## src/rtl/aes_round_sequencer.sv

```systemverilog
// -----------------------------------------------------------------------------
// aes_round_sequencer
//
// Runs the control sequence for one AES-128 encryption:
//   1. initial AddRoundKey with K0
//   2. NR rounds, each using the external round function (SubBytes/ShiftRows/
//      MixColumns) followed by an internal AddRoundKey with K[r]
// Round keys come from an external pre-expanded key RAM with a 1-cycle read
// latency. Only one block is in flight at a time.
//
// Ports
//   clk, rst              clock; synchronous active-high reset
//   in_valid/in_ready     plaintext handshake, in_block = plaintext
//   out_valid/out_ready   ciphertext handshake, out_block = ciphertext (held)
//   key_rd/key_addr       key RAM read strobe/address
//   key_data              key RAM data, valid the cycle after key_rd
//   rf_state/rf_final     state and final-round flag to the round function
//   rf_result             combinational round-function result
//   busy                  a block is in flight
//   round                 current round index, 0 outside the round phase
//
// Configuration
//   AES_SEQ_ABORT_EN      adds input 'abort', which drops the block in flight
//                         and returns to idle on the next cycle.
// -----------------------------------------------------------------------------
module aes_round_sequencer #(
    parameter int NR     = 10,
    parameter int KEY_AW = 4
) (
    input  logic              clk,
    input  logic              rst,
`ifdef AES_SEQ_ABORT_EN
    input  logic              abort,
`endif
    input  logic              in_valid,
    output logic              in_ready,
    input  logic [127:0]      in_block,
    output logic              out_valid,
    input  logic              out_ready,
    output logic [127:0]      out_block,
    output logic              key_rd,
    output logic [KEY_AW-1:0] key_addr,
    input  logic [127:0]      key_data,
    output logic [127:0]      rf_state,
    output logic              rf_final,
    input  logic [127:0]      rf_result,
    output logic              busy,
    output logic [KEY_AW-1:0] round
);

    localparam logic [KEY_AW-1:0] NR_C = KEY_AW'(NR);

    typedef enum logic [2:0] {
        S_IDLE  = 3'd0,
        S_KEY0  = 3'd1,
        S_ARK0  = 3'd2,
        S_ROUND = 3'd3,
        S_DONE  = 3'd4
    } fsm_t;

    function automatic logic [127:0] add_round_key(input logic [127:0] st,
                                                   input logic [127:0] rk);
        return st ^ rk;
    endfunction

    fsm_t              fsm_r, fsm_next_s;
    logic [127:0]      state_r, state_next_s;
    logic [127:0]      out_block_r, out_block_next_s;
    logic [KEY_AW-1:0] round_r, round_next_s;
    logic [KEY_AW-1:0] key_addr_r, key_addr_s;
    logic              key_rd_r, key_rd_s;
    logic              rf_final_r, rf_final_s;
    logic              in_ready_r, in_ready_s;
    logic              out_valid_r, out_valid_s;
    logic              busy_r, busy_s;
    logic              abort_s;

`ifdef AES_SEQ_ABORT_EN
    assign abort_s = abort;
`else
    assign abort_s = 1'b0;
`endif

    // Next-state and datapath update for the block sequence
    always_comb begin
        fsm_next_s       = fsm_r;
        state_next_s     = state_r;
        out_block_next_s = out_block_r;
        round_next_s     = {KEY_AW{1'b0}};
        case (fsm_r)
            S_IDLE: begin
                if (in_valid) begin
                    state_next_s = in_block;
                    fsm_next_s   = S_KEY0;
                end else begin
                    fsm_next_s   = S_IDLE;
                end
            end
            S_KEY0: begin
                fsm_next_s = S_ARK0;
            end
            S_ARK0: begin
                state_next_s = add_round_key(state_r, key_data);
                round_next_s = KEY_AW'(1);
                fsm_next_s   = S_ROUND;
            end
            S_ROUND: begin
                state_next_s = add_round_key(rf_result, key_data);
                if (round_r == NR_C) begin
                    out_block_next_s = add_round_key(rf_result, key_data);
                    fsm_next_s       = S_DONE;
                end else begin
                    round_next_s     = round_r + KEY_AW'(1);
                end
            end
            S_DONE: begin
                if (out_ready) begin
                    fsm_next_s = S_IDLE;
                end else begin
                    fsm_next_s = S_DONE;
                end
            end
            default: begin
                fsm_next_s = S_IDLE;
            end
        endcase
        // Abort overrides everything, including a pending out_ready in DONE
        if (abort_s && (fsm_r != S_IDLE)) begin
            fsm_next_s       = S_IDLE;
            state_next_s     = state_r;
            out_block_next_s = out_block_r;
            round_next_s     = {KEY_AW{1'b0}};
        end else begin
            fsm_next_s       = fsm_next_s;
        end
    end

    // Output decode from the next state so every output leaves a flop.
    // A round r issues the read of K[r+1]; the last round reads nothing.
    always_comb begin
        key_rd_s   = 1'b0;
        key_addr_s = {KEY_AW{1'b0}};
        rf_final_s = 1'b0;
        case (fsm_next_s)
            S_KEY0: begin
                key_rd_s   = 1'b1;
                key_addr_s = {KEY_AW{1'b0}};
            end
            S_ARK0: begin
                key_rd_s   = 1'b1;
                key_addr_s = KEY_AW'(1);
            end
            S_ROUND: begin
                if (round_next_s != NR_C) begin
                    key_rd_s   = 1'b1;
                    key_addr_s = round_next_s + KEY_AW'(1);
                end else begin
                    rf_final_s = 1'b1;
                end
            end
            default: begin
                key_rd_s = 1'b0;
            end
        endcase
        in_ready_s  = (fsm_next_s == S_IDLE);
        out_valid_s = (fsm_next_s == S_DONE);
        busy_s      = (fsm_next_s != S_IDLE);
    end

    // State register and registered outputs
    always_ff @(posedge clk) begin
        if (rst) begin
            fsm_r       <= S_IDLE;
            state_r     <= 128'd0;
            out_block_r <= 128'd0;
            round_r     <= {KEY_AW{1'b0}};
            key_addr_r  <= {KEY_AW{1'b0}};
            key_rd_r    <= 1'b0;
            rf_final_r  <= 1'b0;
            in_ready_r  <= 1'b1;
            out_valid_r <= 1'b0;
            busy_r      <= 1'b0;
        end else begin
            fsm_r       <= fsm_next_s;
            state_r     <= state_next_s;
            out_block_r <= out_block_next_s;
            round_r     <= round_next_s;
            key_addr_r  <= key_addr_s;
            key_rd_r    <= key_rd_s;
            rf_final_r  <= rf_final_s;
            in_ready_r  <= in_ready_s;
            out_valid_r <= out_valid_s;
            busy_r      <= busy_s;
        end
    end

    assign in_ready  = in_ready_r;
    assign out_valid = out_valid_r;
    assign out_block = out_block_r;
    assign key_rd    = key_rd_r;
    assign key_addr  = key_addr_r;
    assign rf_state  = state_r;
    assign rf_final  = rf_final_r;
    assign busy      = busy_r;
    assign round     = round_r;

endmodule

```

## config.mk

```make
export PLATFORM = asap7
export DESIGN_NAME = aes_round_sequencer
export DESIGN_NICKNAME = d
export VERILOG_FILES = /design/src/rtl/aes_round_sequencer.sv
export SDC_FILE = /design/constraint.sdc
export NUM_CORES = 1
export LEC_CHECK = 0
export ABC_AREA = 1
export BUFFER_PORTS_ARGS = -buffer_cell BUFx2_ASAP7_75t_R
export CAP_MARGIN = 20
export CORE_UTILIZATION = 52
export CORNER = TC
export CTS_CLUSTER_DIAMETER = 8
export DETAILED_ROUTE_END_ITERATION = 12
export PLACE_DENSITY = 0.9
export RECOVER_POWER = 25
export SKIP_LAST_GASP = 1
export SYNTH_ARGS = -nofsm -noshare
export SYNTH_HDL_FRONTEND = slang
export SYNTH_SLANG_ARGS = --single-unit
```

## constraint.sdc

```tcl
# times in ps, capacitances in fF
create_clock -name clk -period 340 [get_ports clk]
set_clock_uncertainty 10 [all_clocks]
set_input_delay 34 -clock clk [delete_from_list [all_inputs] [get_ports clk]]
set_output_delay 34 -clock clk [all_outputs]
set_load 5 [all_outputs]
```

After elaboration in Yosys (flattened, before gate mapping) --
Index checks and enable logic that the tools add are counted.
Word-level totals: bits of input ports 388, logic and storage cells 47, register bits after elaboration 272
Cells by class: add/subtract/negate cells 2, equal/unequal tests 11, reduce and logical (&&, ||, !) cells 8, mux-type cells 13, bitwise operators 3
Operators with widths (number):
- case mux 128 bit (3 select lines) | 1
- XOR 128 bit | 2
- 2-to-1 mux 128 bit | 1
- case mux 4 bit (2 select lines) | 2
- case mux 3 bit (5 select lines) | 1
- equality test 3 x 2 -> 1 bit (second input constant) | 4
- adder 4 x 1 -> 4 bit (second input constant) | 2
- 2-to-1 mux 4 bit | 2
- equality test 3 x 1 -> 1 bit (second input constant) | 2
- equality test 3 bit (second input constant) | 2
- logical NOT 3 bit | 2
- 2-to-1 mux 3 bit | 2
- nonzero test 3 bit | 2
- equality test 4 bit (second input constant) | 1
- != test 4 bit (second input constant) | 1
- AND reduction 2 bit | 2
- OR reduction 2 bit | 2
- 2-to-1 mux 1 bit | 3
- != test 2 bit (second input constant) | 1
- case mux 1 bit (2 select lines) | 1
- inverter 1 bit | 1

Longest topological paths before layout --
Gate-level depths: netlist of run 1.
word-level depth 6, mapped depth 8, gate-level depth less buffers 8

Least setup slack after synthesis of run 1 --
No wires, ideal clock.
path kind reg-to-reg, from reg round_r[1], in the netlist round[1], to reg out_block_r[126], in the netlist out_block[126], data arrival time 264.7 ps, setup slack 45.9 ps, library setup time 19.4 ps, cell stages (with the launch flop) 9, path buffers 2, required time 310.6 ps, path through DFFHQNx1 INVx2 NAND2x1 NOR2x1 NAND2x1 BUFx3 BUFx2 OA21x2 OA21x2
On the way: word-level cells in the longest chain between the ends 2
Ends and longest elaborated chain:
- from (decl) | line 69 | logic [KEY_AW-1:0] round_r, round_next_s;
- from (signal assigned) | line 176 | round_r <= {KEY_AW{1'b0}};
- from (signal assigned) | line 187 | round_r <= round_next_s;
- equality test 4 bit | line 109 | if (round_r == NR_C) begin
- AND reduction 2 bit (no source line)
- to (signal assigned) | line 186 | out_block_r <= out_block_next_s;
- to (decl) | line 68 | logic [127:0] out_block_r, out_block_next_s;
No other way between the ends. A chain may end at the register's enable or synchronous reset.

Worst setup path in the final report of run 1 --
from reg fsm_r[2], to reg state_r[1], in the netlist rf_state[1]
On the way: word-level cells in the longest chain between the ends 3
Ends and longest elaborated chain:
- from (decl) | line 66 | fsm_t fsm_r, fsm_next_s;
- from (signal assigned) | line 184 | fsm_r <= fsm_next_s;
- equality test 3 x 2 -> 1 bit or logical NOT 3 bit (tied branches) | line 90 | case (fsm_r)
- nonzero test 3 bit (no source line) or != test 2 bit (tied branches)
- AND reduction 2 bit (no source line)
- to (signal assigned) | line 185 | state_r <= state_next_s;
- to (decl) | line 67 | logic [127:0] state_r, state_next_s;
Several ways; a longest one is shown, not always the timed one.

==> results of run 1 <==
[area by class of cell]
class | count | area, µm²
flip-flops and latches | 271 | 79.1
inverters | 281 | 12.5
multi-input cells | 1085 | 134
clock buffers | 58 | 8.70
well taps | 156 | 4.55
repair buffers | 1705 | 127
fillers | 1195 | 79.7
clock inverters | 5 | 0.612
[through the flow]
step	hold WS, ps	setup TNS [ps]
final	10.1	-4929
after global routing	2.97	-3520
after CTS	-40.0	0
after detailed placement	53.1	0
after global placement	52.7	0
after floorplan	34.6	0
[report_power, final]
| group | total, mW | internal, mW | switching [mW] |
|---|---|---|---|
| clock | 0.881 | 0.482 | 0.398 |
| combinational | 1.51 | 0.748 | 0.761 |
| sequential | 1.18 | 1.08 | 0.0971 |
| total | 3.57 | 2.31 | 1.26 |
[logic make-up (layout without fill, tap and decap cells)]
kind of cell	count (synthesis)	in the layout	synth area share, %
DFF	271	271	33.7
xor gates and xnor gates	259	259	17.7
AOI/OAI and AO/OA	733	733	35.5
and+or+nand+nor	93	93	3.63
buffers and inverters	407	2049	9.35
[worst max-delay path, delay by kind of cell (launching register included)]
kind,cells,cell delay (ps)
AO/OA/AOI/OAI,3,81
AND/OR/NAND/NOR,2,54
flip-flops,1,75
buffers and inverters,4,102
[metal layers]
layer	wire (µm)	vias up	track usage, %	part of all wire (%)
M7	12	-	0	0.11
M6	11	10	0	0.10
M5	1010	19	9.60	9.3
M4	1820	981	7.88	17
M3	5460	3780	39.3	50
M2	2610	13500	33.5	24
M1	-	9059	-	-
[how the worst min path moves through the flow]
| stage | to | slack [ps] |
|---|---|---|
| floorplan | rf_state[100]$_SDFFE_PP0P_ | 35 |
| global placement | rf_state[90]$_SDFFE_PP0P_ | 53 |
| detailed placement | rf_state[89]$_SDFFE_PP0P_ | 53 |
| CTS | rf_state[9]$_SDFFE_PP0P_ | -40 |
| global route | out_block[50]$_SDFFE_PP0P_ | 3 |
| finish | out_block[54]$_SDFFE_PP0P_ | 10 |
[flip-flops by register name, summed over array words and instances, names as in the netlist]
| register | count |
|---|---|
| key_rd | 1 |
| in_ready | 1 |
| key_addr | 4 |
| rf_final | 1 |
| rf_state | 128 |
| busy | 1 |
| out_block | 128 |
| fsm_r | 3 |
| round | 4 |
[cell usage in the layout, fill, tap and decap left out, drive strengths merged, types with 16 or more instances in the layout]
| master | count |
|---|---|
| AO21 | 175 |
| AOI21 | 177 |
| AOI22 | 82 |
| AOI221 | 46 |
| BUF | 1763 |
| DFFHQN | 271 |
| INV | 285 |
| NAND2 | 16 |
| NOR2 | 61 |
| OA21 | 246 |
| XNOR2 | 94 |
| XOR2 | 165 |
[timing repair]
action / 4_1_cts / 5_1_grt
endpoints found under the setup margin: 0 / 128
hold buffers: 512 / 502
hold endpoints to repair: 268 / 219
setup buffers: 0 / 1
resized for setup: 0 / 17
==> flow_summary.yaml, run 1 <==
status:
  outcome: "finished with violations"
  violations: "negative setup slack"
critical_path:
  cp.required_ps: 426
  r2r-end: "rf_state[1]$_SDFFE_PP0P_"
  cp_slowest_stage_delay_ps: 75
  crit_path_start: "fsm_r[2]$_SDFF_PP0_"
  reg2regPathDepth: 9
  crit_end: "rf_state[1]$_SDFFE_PP0P_"
  cp-end-kind: "register"
  critPathMaxFanout: 86
  path_cells: "NAND2x2, NOR2x2, BUFx16f, AOI22x1, BUFx2, OA21x2, BUFx2, AOI21x1, BUFx2"
  critPathLaunchType: "register"
  r2r_setup_slack_ps: -65
  path_class: "reg2reg"
  crit_slowest_cell: "DFFHQNx2"
  cp_data_arrival_time_ps: 491
  crit_top_cell: "BUFx2"
  r2r_start: "fsm_r[2]$_SDFF_PP0_"
cts:
  cts.sinks: 271
  path_clk_slew_ps: 17
  clockBufferDepth: 3
  cts_buffers: 36
  root_buffer: "BUFx4"
  cts_tree: "done"
  htreeDepth: 2
  clk_latency_ps: 101
die:
  die_y_um: 23.2
  die_area_um2: 539
  placementRows: 78
  initial_core_util_pct: 52.5
  core_area_um2: 446
  io_pins: 657
  die_w_um: 23.2
place:
  io_buffers: 656
  dp_slack_ps: 14.3
  place_area_um2: 282
  dpl.hpwl_um: 4980
  globalplace.congestion: 0.618
  dp.cells: 2483
routing:
  dr.pass1.iters: 4
  drt-total-wl_um: 10900
  wl_per_cell_um: 3.07
  drt_iter0_drc: 491
  ant_nets: 0
  viasPerCell: 7.68
  vias: 27400
  drcViolationCount: 0
min_path:
  min-delay-start: "rf_result[54]"
  hold_depth: 5
  holdCritPathClass: "in2reg"
timing:
  finalCritPeriodShare_pct: 119
  relSlewSlack_pct: 0.792
  fin_ws_ps: -65.1
  fmax_mhz: 2470
  rsz0062_at_grt: "true"
  setup_viol: 156
  final.min_clock_period_ps: 405
  hold_viol_final: 0
  slew_violations: 0
  worst_slew_pin_slew_ps: 317
logic_synthesis:
  syn_nets: 2151
  seq_area_frac_synth_pct: 33.7
  dominantRegCellSynth: "DFFHQNx1"
  synthArstFlopShare_pct: 0
  synth_commonest_cells: "INVx1 (277), DFFHQNx1 (271), OA21x2 (246), AOI21x1 (177), AO21x1 (175)"
  synth_area_per_cell_um2: 0.133
  syn_inst: 1763
  synth_top_area_cell: "DFFHQNx1"
  syn_area_um2: 234
  synth-seq-cells: 271
  yosys.cell_count.top_type: "INVx1"
  synth_top_area_share_pct: 33.7
  netlist-cell-type-count: 25
  ys_top_cells_by_area: "DFFHQNx1 (34%), XOR2x2 (11%), OA21x2 (11%)"
  yosysWarnings: 1
finish:
  area_delta_synth_final_pct: 56.3
  layout-drive-gt1-share_pct: 67.5
  utilization_pct: 82.1
  final_cell_count_no_fill: 3561
  final_cell_area_um2: 366
  diodes: 0
  nets: 3768
global_routing:
  grt_max_degree: 93
  grt_pass1_wl_um: 12500
  grt_use_total_pct: 18.5
  grt_pass1_vias: 22300
  grt.overflow.total: 0
power_and_ir_drop:
  total_power_mw: 3.57
  ir_drop_mv: 5.41
  p_leak_nw: 331
  power_density_mw_per_mm2: 9740
job:
  maxCapViolations: 0
Note: power is estimated with default switching activity, not from simulation.
==> run 2, diff against run 1 <==
PLACE_DENSITY = 0.85   (was 0.9)
==> run 2 against run 1 <==
  * The flow still finishes with violations (negative setup slack)
  * Flip-flop and latch count unchanged
  * Via count decreased by 2.4%
  * Sequential power about the same
  * Critical path depth unchanged
  * Highest routed layer unchanged
==> flow_summary.yaml, run 2 (same netlist as run 1, synthesis figures left out) <==
status:
  outcome: "finished with violations"
  violations: "negative setup slack"
place:
  io_buffers: 656
  dpl.hpwl_um: 5030
  globalplace.congestion: 0.594
  dp.cells: 2479
  place_area_um2: 282
power_and_ir_drop:
  clockPowerShare_pct: 26.0
  total_switching_power_mw: 1.23
  switching_share_pct: 34.7
  comb_power_share_pct: 41.0
  ir_drop_mv: 5.70
  power_density_mw_per_mm2: 9810
  p_leak_nw: 328
  internal-power_mw: 2.32
  p_seq_share_pct: 33.0
die:
  die_area_um2: 539
  core_area_um2: 446
  placementRows: 78
  die_y_um: 23.2
  die_w_um: 23.2
  initial_core_util_pct: 52.5
  io_pins: 657
routing:
  vias: 26700
  drt_iter0_drc: 531
  drcViolationCount: 0
  viasPerCell: 7.61
  ant_nets: 0
  dr.pass1.iters: 4
  m3WireLength_um: 5270
  wl_per_cell_um: 3.02
  drt-m2-wl_um: 2580
  drt-total-wl_um: 10600
  routed-wl-m4_um: 1680
global_routing:
  grt_pass1_vias: 22200
  grt_max_degree: 104
  grt.overflow.total: 0
  grt_pass1_wl_um: 12400
  grt_use_total_pct: 18.3
timing:
  setup_viol: 93
  slew_violations: 0
  hold_viol_final: 0
  rsz0062_at_grt: "true"
  fin_ws_ps: -49.8
  relSlewSlack_pct: 1.63
  final.min_clock_period_ps: 390
  finalCritPeriodShare_pct: 115
  holdWs_ps: 5.29
  worst_slew_pin_slew_ps: 315
  fmax_mhz: 2570
cts:
  clockBufferDepth: 3
  clk_latency_ps: 99
  cts_tree: "done"
  htreeDepth: 2
  root_buffer: "BUFx4"
  path_clk_slew_ps: 15
  cts_buffers: 36
  cts.sinks: 271
finish:
  area_delta_synth_final_pct: 54.9
  layout_common_cells: "BUFx2 (1628), INVx1 (272), DFFHQNx1 (269)"
  final_cell_count_no_fill: 3510
  layout_commonest_cell: "BUFx2"
  final_cell_area_um2: 363
  ff_latch_area_um2: 79.1
  multi_input_area_um2: 134
  layout-drive-gt1-share_pct: 67.0
  nFillCells: 1239
  nets: 3717
  diodes: 0
critical_path:
  crit_path_start: "fsm_r[2]$_SDFF_PP0_"
  path_class: "reg2reg"
  r2r_start: "fsm_r[2]$_SDFF_PP0_"
  critPathMaxFanout: 86
  cp.required_ps: 424
  cp_data_arrival_time_ps: 474
  r2r_setup_slack_ps: -50
  critPathLaunchType: "register"
  reg2regPathDepth: 9
  cp-end-kind: "register"
  r2r-end: "rf_state[4]$_SDFFE_PP0P_"
job:
  maxCapViolations: 0
min_path:
  whs_endpoint: "out_block[81]$_SDFFE_PP0P_"
  hold_depth: 5
  min-delay-start: "key_data[81]"
  holdCritPathClass: "in2reg"
-- run 2: cell count changes in the layout (fill, tap and decap cells not counted), moves of 3 or more --
cell	before	now
BUFx6f	13	19
BUFx3	13	9
INVx3	5	2
BUFx2	1679	1628
-- run 2: worst max-delay path, stage by stage (launching register included) --
cell,delay (ps)
DFFHQNx2,74
NAND2x2,30
NOR2x2,22
BUFx16f,31
AOI22x1,46
BUFx2,28
OA21x2,22
BUFx2,19
AOI21x1,9
BUFx2,22
-- run 2: what timing repair did --
item	in CTS	in global routing
setup buffers	0	3
hold buffers	510	455
resized for setup	0	15
hold endpoints to repair	261	210
endpoints found under the setup margin	0	152
-- run 2: per-stage QoR --
stage               utilization [%]  setup slack [ps]  power, mW  setup TNS, ps
floorplan                         -              45.9       2.02              0
global placement               63.2              17.2       2.27              0
detailed placement             63.2              10.4       2.29              0
CTS                            73.7              5.03       3.30              0
global route                   81.4             -51.8       3.60          -1491
finish                         81.4             -49.8       3.56          -1958
-- run 2: worst max path at each step --
stage / end / depth (start not counted)
2_1_floorplan: out_block[126]$_SDFFE_PP0P_ / 8
3_3_place_gp: key_addr[2]$_SDFF_PP0_ / 8
3_5_place_dp: out_block[69]$_SDFFE_PP0P_ / 7
4_1_cts: rf_state[6]$_SDFFE_PP0P_ / 8
5_1_grt: rf_state[4]$_SDFFE_PP0P_ / 9
6_report: rf_state[4]$_SDFFE_PP0P_ / 9
-- run 2: power groups by stage --
| stage | logic [mW] | registers [mW] | clock network (mW) |
|---|---|---|---|
| final | 1.46 | 1.17 | 0.927 |
| after global routing | 1.48 | 1.17 | 0.944 |
| after CTS | 1.25 | 1.16 | 0.896 |
| after detailed placement | 1.10 | 1.19 | 0 |
| after global placement | 1.08 | 1.19 | 0 |
| after floorplan | 0.840 | 1.18 | 0 |
-- run 2: cell type report --
class                   count  area share, %
flip-flops and latches    271           21.8
well taps                 156           1.25
inverters                 281           3.45
clock buffers              61           2.62
multi-input cells        1085           36.8
clock inverters             2          0.117
repair buffers           1654           33.9
-- run 2: layer usage --
| layer | track usage (%) | part of all wire, % | up-vias |
|---|---|---|---|
| M6 | 0 | 0.066 | 12 |
| M4 | 7.53 | 16 | 900 |
| M1 | - | - | 8957 |
| M3 | 39.0 | 50 | 3497 |
| M5 | 9.12 | 9.7 | 26 |
| M2 | 33.9 | 24 | 13300 |
| M7 | 0 | 0.21 | - |
